[src/rtl/inequality_range_gen_if.sv]
// Handshake bundle for inequality_range_gen.
//   req_valid/req_ready/req_class : request channel (requester -> generator)
//   num_valid/num_ready/num       : value stream (generator -> consumer)
//   done/count                    : end-of-scan pulse and beat count of the last scan
// modport master: requester/consumer side; modport slave: the generator.
interface inequality_range_gen_if #(
    parameter int unsigned WIDTH = 4
) ();
    logic             req_valid;
    logic             req_ready;
    logic [2:0]       req_class;
    logic             num_valid;
    logic             num_ready;
    logic [WIDTH-1:0] num;
    logic             done;
    logic [WIDTH:0]   count;

    modport master (
        output req_valid, req_class, num_ready,
        input  req_ready, num_valid, num, done, count
    );

    modport slave (
        input  req_valid, req_class, num_ready,
        output req_ready, num_valid, num, done, count
    );
endinterface

[src/rtl/inequality_range_gen.sv]
// Enumerates, in ascending order, every WIDTH-bit value whose {GT, EQ, LT} class relative
// to THRESH is selected by the request mask, then pulses done with the beat count.
// Ports:
//   clk   : rising-edge clock
//   reset : synchronous active-high reset
//   bus   : slave side of inequality_range_gen_if (request, value stream, done/count)
module inequality_range_gen #(
    parameter int unsigned WIDTH  = 4,
    parameter int unsigned THRESH = 8
) (
    input logic                  clk,
    input logic                  reset,
    inequality_range_gen_if.slave bus
);
    localparam logic [WIDTH-1:0] THRESH_W   = WIDTH'(THRESH);
    localparam logic [WIDTH-1:0] CURSOR_MAX = {WIDTH{1'b1}};

    typedef enum logic [1:0] {StIdle, StScan, StDone} state_e;

    state_e           state_q, state_d;
    logic [WIDTH-1:0] cursor_q, cursor_d;
    logic [2:0]       class_q, class_d;
    logic [WIDTH:0]   beats_q, beats_d;
    logic [WIDTH:0]   count_q, count_d;
    logic             match;
    logic             advance;

    // Registered-only decode: num_valid never depends on num_ready.
    assign match = (class_q[2] & (cursor_q > THRESH_W))  |
                   (class_q[1] & (cursor_q == THRESH_W)) |
                   (class_q[0] & (cursor_q < THRESH_W));

    always_ff @(posedge clk) begin
        if (reset) begin
            state_q  <= StIdle;
            cursor_q <= '0;
            class_q  <= '0;
            beats_q  <= '0;
            count_q  <= '0;
        end else begin
            state_q  <= state_d;
            cursor_q <= cursor_d;
            class_q  <= class_d;
            beats_q  <= beats_d;
            count_q  <= count_d;
        end
    end

    always_comb begin
        state_d       = state_q;
        cursor_d      = cursor_q;
        class_d       = class_q;
        beats_d       = beats_q;
        count_d       = count_q;
        advance       = 1'b0;
        bus.req_ready = 1'b0;
        bus.num_valid = 1'b0;
        bus.done      = 1'b0;

        unique case (state_q)
            StIdle: begin
                bus.req_ready = 1'b1;
                if (bus.req_valid) begin
                    class_d  = bus.req_class;
                    cursor_d = '0;
                    beats_d  = '0;
                    state_d  = StScan;
                end
            end
            StScan: begin
                bus.num_valid = match;
                // Non-matching values cost one cycle; matching ones wait for the handshake.
                advance = ~match | bus.num_ready;
                if (match && bus.num_ready) begin
                    beats_d = beats_q + 1'b1;
                end
                if (advance) begin
                    if (cursor_q == CURSOR_MAX) begin
                        state_d = StDone;
                        count_d = beats_d;
                    end else begin
                        cursor_d = cursor_q + 1'b1;
                    end
                end
            end
            StDone: begin
                bus.done = 1'b1;
                state_d  = StIdle;
            end
            default: begin
                state_d = StIdle;
            end
        endcase
    end

    assign bus.num   = cursor_q;
    assign bus.count = count_q;

endmodule

[src/flat_wrapper.sv]
// flat-port wrapper written by rule: the top's interface ports become plain ports
module inequality_range_gen_flat 
#(
    parameter int unsigned WIDTH  = 4,
    parameter int unsigned THRESH = 8
)
  (clk, reset, bus_req_valid, bus_req_class, bus_num_ready, bus_req_ready, bus_num_valid, bus_num, bus_done, bus_count);
  inequality_range_gen_if #(.WIDTH(WIDTH)) bus_i ();
  input logic clk;
  input logic reset;
  input wire logic [$bits(bus_i.req_valid)-1:0] bus_req_valid;
  input wire logic [$bits(bus_i.req_class)-1:0] bus_req_class;
  input wire logic [$bits(bus_i.num_ready)-1:0] bus_num_ready;
  output wire logic [$bits(bus_i.req_ready)-1:0] bus_req_ready;
  output wire logic [$bits(bus_i.num_valid)-1:0] bus_num_valid;
  output wire logic [$bits(bus_i.num)-1:0] bus_num;
  output wire logic [$bits(bus_i.done)-1:0] bus_done;
  output wire logic [$bits(bus_i.count)-1:0] bus_count;
  assign bus_i.req_valid = bus_req_valid;
  assign bus_i.req_class = bus_req_class;
  assign bus_i.num_ready = bus_num_ready;
  assign bus_req_ready = bus_i.req_ready;
  assign bus_num_valid = bus_i.num_valid;
  assign bus_num = bus_i.num;
  assign bus_done = bus_i.done;
  assign bus_count = bus_i.count;
  inequality_range_gen #(.WIDTH(WIDTH), .THRESH(THRESH)) u_core (.clk(clk), .reset(reset), .bus(bus_i));
endmodule
[config.mk]
export PLATFORM = ihp-sg13g2
export DESIGN_NAME = inequality_range_gen_flat
export DESIGN_NICKNAME = d
export VERILOG_FILES = /design/src/rtl/inequality_range_gen_if.sv /design/src/rtl/inequality_range_gen.sv /design/src/flat_wrapper.sv
export SDC_FILE = /design/constraint.sdc
export NUM_CORES = 1
export LEC_CHECK = 0
export ABC_CLOCK_PERIOD_IN_PS = 1200
export BUFFER_PORTS_ARGS = -buffer_cell sg13g2_buf_1
export CORE_AREA = 25 25 88 91
export DETAILED_ROUTE_END_ITERATION = 6
export DIE_AREA = 0 0 113 116
export PLACE_DENSITY = 0.76
export SKIP_CTS_REPAIR_TIMING = 1
export SYNTH_ARGS = -nofsm -noshare
export SYNTH_HDL_FRONTEND = slang
export SYNTH_SLANG_ARGS = --single-unit
[constraint.sdc]
create_clock -name clk -period 1.2 [get_ports clk]
set_input_delay 0.24 -clock clk [delete_from_list [all_inputs] [get_ports clk]]
set_output_delay 0.24 -clock clk [all_outputs]
set_load 0.03 [all_outputs]
==> flow_summary.ini, run 1 <==
[status]
status = finished, violations left
violations = setup timing

[power]
clkPwrFrac_pct = 18.3
ir_worst_vdd_mv = 4.40
p_per_area_nw_per_um2 = 461
switchingPower_w = 0.000224
p_total_w = 0.00122
p_leak_nw = 91.0
p_seq_share_pct = 71.8
switching_share_pct = 18.4
comb_power_share_pct = 9.9
p_int_w = 0.000996

[detailed_routing]
vias_per_cell = 5.88
ant_nets = 0
wl_per_cell_um = 21.5
drt_iter0_markers = 136
totalWireLength_mm = 4.44
via_count = 1211
wl_metal4_um = 249
wl_metal3_mm = 1.74
drt-metal2-wl_mm = 2.45
drc = 0
drtPass1Iterations = 4

[sta]
finalSetupViolCount = 3
whs_ns = 0.208
fin_setup_tns_ns = -0.125
drv_fanout = 0
drv_slew = 0
fin_crit_ns = 1.25
rsz0062_at_grt = yes
hold_violations = 0
finalCritPeriodShare_pct = 104
setup_ws_ns = -0.0518
worstMarginPinSlew_ns = 0.249
fin_skew_ns = 0.0152
relSlewSlack_pct = 90.1
max_freq_ghz = 0.799

[placed_design]
place_congestion = 0.494
port_buffers = 18
placed_cells = 188
place_hpwl_mm = 3.40

[global_routing]
grt_max_degree = 9
grt_pass1_wl_mm = 6.85
overflow = 0
antenna_found_initial = 0
grt_usage_pct = 4.76
grt_pass1_vias = 1090

[flow_run]
cap_viol_max_count = 0

[worst_setup_path]
startpoint_type = register
end_kind = primary output
startpoint = u_core.bus.num[1]
crit_top_cell = nor3_2
crit_fanout = 3
cp_cell_sequence = nor3_2, mux2_2, nor3_2, buf_8
cp_num_buf_inv = 1
critical-path-slowest-cell = mux2_2
required_ns = 0.96
cp.arrival_ns = 1.01
crit_family = simple AND/OR/NAND/NOR gates
critPathMaxStageDelay_ns = 0.23
crit_type = register to primary output
r2r_start = u_core.bus.num[1]

[synth]
yosys-top-cells-area = dfrbpq_1 45%, a21oi_1 6.5%, nand2_1 5.9%, nor3_1 4.8%, nor2_1 4.5%
ys_ff_latch = 19
synthMostInstantiatedCell = dfrbpq_1
syn_area_um2 = 2090
yosysTopAreaCell = dfrbpq_1
avgSynthCellArea_um2 = 14.8
synth.distinct_cells = 26
synthTopCellsByCount = 19 x dfrbpq_1, 17 x nand2_1, 15 x a21oi_1, 13 x nor2_1, 11 x nor3_1
synth_seq_area_share_pct = 44.5
synth_warnings = 1
synth_top_area_share_pct = 44.5
synth-main-ff-cell = dfrbpq_1
syn_inst = 141

[clock_network]
root_buffer = buf_2
clock_sinks = 19
clkTransAtPathRegs_ns = 0.07
clockBufferDepth = 2
cts_buffers = 5
htree_levels = 2
cts_tree = done
clock_latency_ns = 0.20

[finish]
drive_above_1_share_pct = 14.1
fin_cells = 206
diodes = 0
nets = 214
area_growth_pct = 26.7
post-route-util_pct = 66.1

[die]
dieWidth_um = 113
core_um2 = 4010
ioPinCount = 19
die_area_um2 = 13100
num_tap_cells = 0
die_h_um = 116
num_rows = 17
initial_core_util_pct = 52.1

[min_path]
min-delay-start = bus_req_class[1]
hold_path_class = input pin to register
[sequential cells by signal (all words and copies together) (netlist names)]
| signal | cells |
|---|---|
| u_core.bus.count | 5 |
| u_core.class_q | 3 |
| u_core.beats_q | 5 |
| u_core.bus.num | 4 |
| u_core.state_q | 2 |
[cell type report]
| cell class | count | area [um2] |
|---|---|---|
| Inverter | 9 | 49.0 |
| Timing Repair Buffer | 46 | 377 |
| Clock inverter | 1 | 5.44 |
| Clock buffer | 5 | 45.4 |
| Multi-Input combinational cell | 107 | 1100 |
| Fill cell | 227 | 1360 |
| Sequential cell | 19 | 934 |
| Tie cell | 19 | 138 |
[metrics by stage]
stage                     setup WS, ns  cell area, um2
after global routing            -0.142            2650
after floorplan                0.00953            2240
after CTS                       -0.157            2480
after global placement           0.107            2430
after detailed placement        0.0385            2430
final                          -0.0518            2650
[worst min-delay path, delay by kind of cell]
family	cells	cell delay, ns
AND/OR/NAND/NOR	1	0.03
AO/OA/AOI/OAI	1	0.05
buffers and inverters	1	0.05
[power by group through the flow]
stage	Clock [W]	Combinational, W	Sequential (W)
2_1_floorplan	0	0.0000706	0.000893
3_3_place_gp	0	0.000106	0.000889
3_5_place_dp	0	0.000110	0.000890
4_1_cts	0.000233	0.000110	0.000874
5_1_grt	0.000259	0.000135	0.000875
6_report	0.000223	0.000121	0.000876
[routing by layer]
metal   track usage, %  part of all wire (%)  vias to the layer above
Metal5               0                     0                        -
Metal4               0                   5.6                        0
Metal3            6.52                    39                       52
Metal2            13.2                    55                      540
Metal1               -                     -                      619
[path summary, 6_finish.rpt]
kind,endpoint,slack (ns),cells past startpoint
worst max-delay path,bus_num_valid,-0.05,4
worst min register to register,u_core.class_q[1],0.33,2
worst max register to register,u_core.bus.num[2],-0.05,6
worst min-delay path,u_core.class_q[1],0.21,3
[logic make-up (layout without fill, tap and decap cells)]
| group | after synthesis | after routing | synth area share, % |
|---|---|---|---|
| other cells | 1 | 19 | 0.347 |
| buf+inv | 14 | 61 | 4.86 |
| flops | 19 | 19 | 44.5 |
| xor+xnor | 4 | 4 | 2.78 |
| compound gates | 33 | 33 | 15.8 |
| mux | 4 | 4 | 3.65 |
| simple gates | 66 | 66 | 28.0 |
[placed cells by master, fill, tap and decap left out, drive strengths merged, types with 5 or more instances in the layout]
| cell | count |
|---|---|
| tiehi | 19 |
| nand2 | 17 |
| nand2b | 5 |
| buf | 51 |
| a21oi | 16 |
| o21ai | 10 |
| nor2 | 13 |
| inv | 10 |
| dfrbpq | 19 |
| nor3 | 14 |
No activity file was read; power rests on OpenSTA's default activity.
==> run 2: changes to the inputs <==
--- a/config.mk
+++ b/config.mk
@@ -11,6 +11,7 @@
 export DETAILED_ROUTE_END_ITERATION = 6
 export DIE_AREA = 0 0 113 116
 export PLACE_DENSITY = 0.76
+export SETUP_SLACK_MARGIN = 0.1
 export SKIP_CTS_REPAIR_TIMING = 1
 export SYNTH_ARGS = -nofsm -noshare
 export SYNTH_HDL_FRONTEND = slang
==> flow_summary.ini, run 2 (synthesized netlist as in run 1, its figures left out) <==
[power]
ir_worst_vdd_mv = 4.31
p_leak_nw = 93.8
p_total_w = 0.00124
p_per_area_nw_per_um2 = 461

[die]
die_area_um2 = 13100
ioPinCount = 19
initial_core_util_pct = 52.1
dieWidth_um = 113
core_um2 = 4010
die_h_um = 116
num_rows = 17
num_tap_cells = 0

[global_routing]
metal3_usage_pct = 6.58
grt_usage_pct = 4.38
grt_max_degree = 9
grt_pass1_wl_mm = 6.38
grt_pass1_vias = 1072
use_metal2_pct = 11.4
busiest_layer = Metal2
antenna_found_initial = 0
overflow = 0
metal4_usage_pct = 0

[worst_setup_path]
crit_fanout = 5
startpoint = u_core.bus.num[2]
r2r_slack_ns = -0.02
crit_type = register to primary output
crit_top_cell = nor3_2
endpoint = bus_num_valid
startpoint_type = register
path_depth = 4
crit_family = simple AND/OR/NAND/NOR gates
rr_endpoint = u_core.beats_q[3]
r2r_start = u_core.bus.num[2]
cp_cell_sequence = nor3_2, mux2_2, nor3_2, buf_8
required_ns = 0.96
critical-path-slowest-cell = dfrbpq_2
end_kind = primary output
critPathMaxStageDelay_ns = 0.22
r2r_cells = 8
cp.arrival_ns = 1.00
cp_num_buf_inv = 1

[finish]
final_area_um2 = 2690
drive_above_1_share_pct = 15.4
nets = 215
final_cell_mix = 43 x buf_1, 19 x tiehi, 15 x nand2_1, 15 x dfrbpq_1, 12 x a21oi_1
final_common_cell = buf_1
area_growth_pct = 28.7
post-route-util_pct = 67.1
diodes = 0
fin_cells = 208

[sta]
setup_ws_ns = -0.0450
fin_skew_ns = 0.00875
drv_slew = 0
finalCritPeriodShare_pct = 104
max_freq_ghz = 0.803
fin_crit_ns = 1.24
finalSetupViolCount = 7
rsz0062_at_grt = yes
worstMarginPinSlew_ns = 0.325
relSlewSlack_pct = 87.0
hold_violations = 0
drv_fanout = 0

[clock_network]
clock_sinks = 19
cts_tree = done
cts_buffers = 5
clock_latency_ns = 0.20
htree_levels = 2
clockBufferDepth = 2
root_buffer = buf_2
clkTransAtPathRegs_ns = 0.06

[status]
status = finished, violations left
violations = setup timing

[detailed_routing]
wl_per_cell_um = 21.1
totalWireLength_mm = 4.40
drc = 0
vias_per_cell = 5.97
via_count = 1241
drt_iter0_markers = 145
ant_nets = 0
wl_metal4_um = 303
wl_metal3_mm = 1.80
drtPass1Iterations = 4
drt-metal2-wl_mm = 2.29

[placed_design]
place_congestion = 0.487
place_hpwl_mm = 3.14
placed_cells = 184
port_buffers = 18
placed_cell_area_um2 = 2410

[flow_run]
cap_viol_max_count = 0

[min_path]
hold_path_class = input pin to register
==> run 2: cell count changes in the layout (fill, tap and decap cells not counted), sizes merged <==
cell,before,now
buf,51,53
==> run 2: power breakdown <==
part / internal, W / switching [W]
Clock: 0.0000949 / 0.000148
Combinational: 0.0000424 / 0.0000775
Sequential: 0.000868 / 0.00000878
Total: 0.00101 / 0.000234
==> run 2: worst min-delay path by stage <==
stage / to / startpoint / slack (ns) / cells after the start
global placement: u_core.class_q[2] / u_core.class_q[2] / 0.30 / 2
floorplan: u_core.class_q[1] / u_core.class_q[1] / 0.29 / 2
finish: u_core.class_q[1] / bus_req_class[1] / 0.21 / 3
CTS: u_core.class_q[0] / bus_req_class[0] / 0.20 / 3
global route: u_core.class_q[1] / bus_req_class[1] / 0.19 / 3
detailed placement: u_core.beats_q[1] / u_core.beats_q[1] / 0.31 / 2
==> run 2: through the flow <==
step | hold WS [ns] | setup TNS, ns | setup WS (ns)
after global placement | 0.302 | 0 | 0.0886
after global routing | 0.192 | -0.980 | -0.115
after floorplan | 0.285 | 0 | 0.0583
final | 0.207 | -0.116 | -0.0450
after CTS | 0.205 | -0.150 | -0.150
after detailed placement | 0.308 | 0 | 0.0315
==> run 2: metal layers <==
metal / up-vias / share of wire [%]
Metal5: - / 0
Metal3: 62 / 41
Metal2: 553 / 52
Metal4: 0 / 6.9
Metal1: 626 / -
==> run 2: final cells by class <==
cell class                 instances  area [um2]
clock inverter                     1        5.44
sequential                        19         938
multi-input combinational        107        1110
clock buffer                       6        52.6
timing repair buffer              47         394
tie                               19         138
inverter                           9        49.0
fill                             205        1320
==> run 2: tightest hold or removal path: cells and delay by family <==
kind                   cells  cell delay [ns]
and+or+nand+nor            1             0.03
buffers and inverters      1             0.05
AOI/OAI and AO/OA          1             0.05
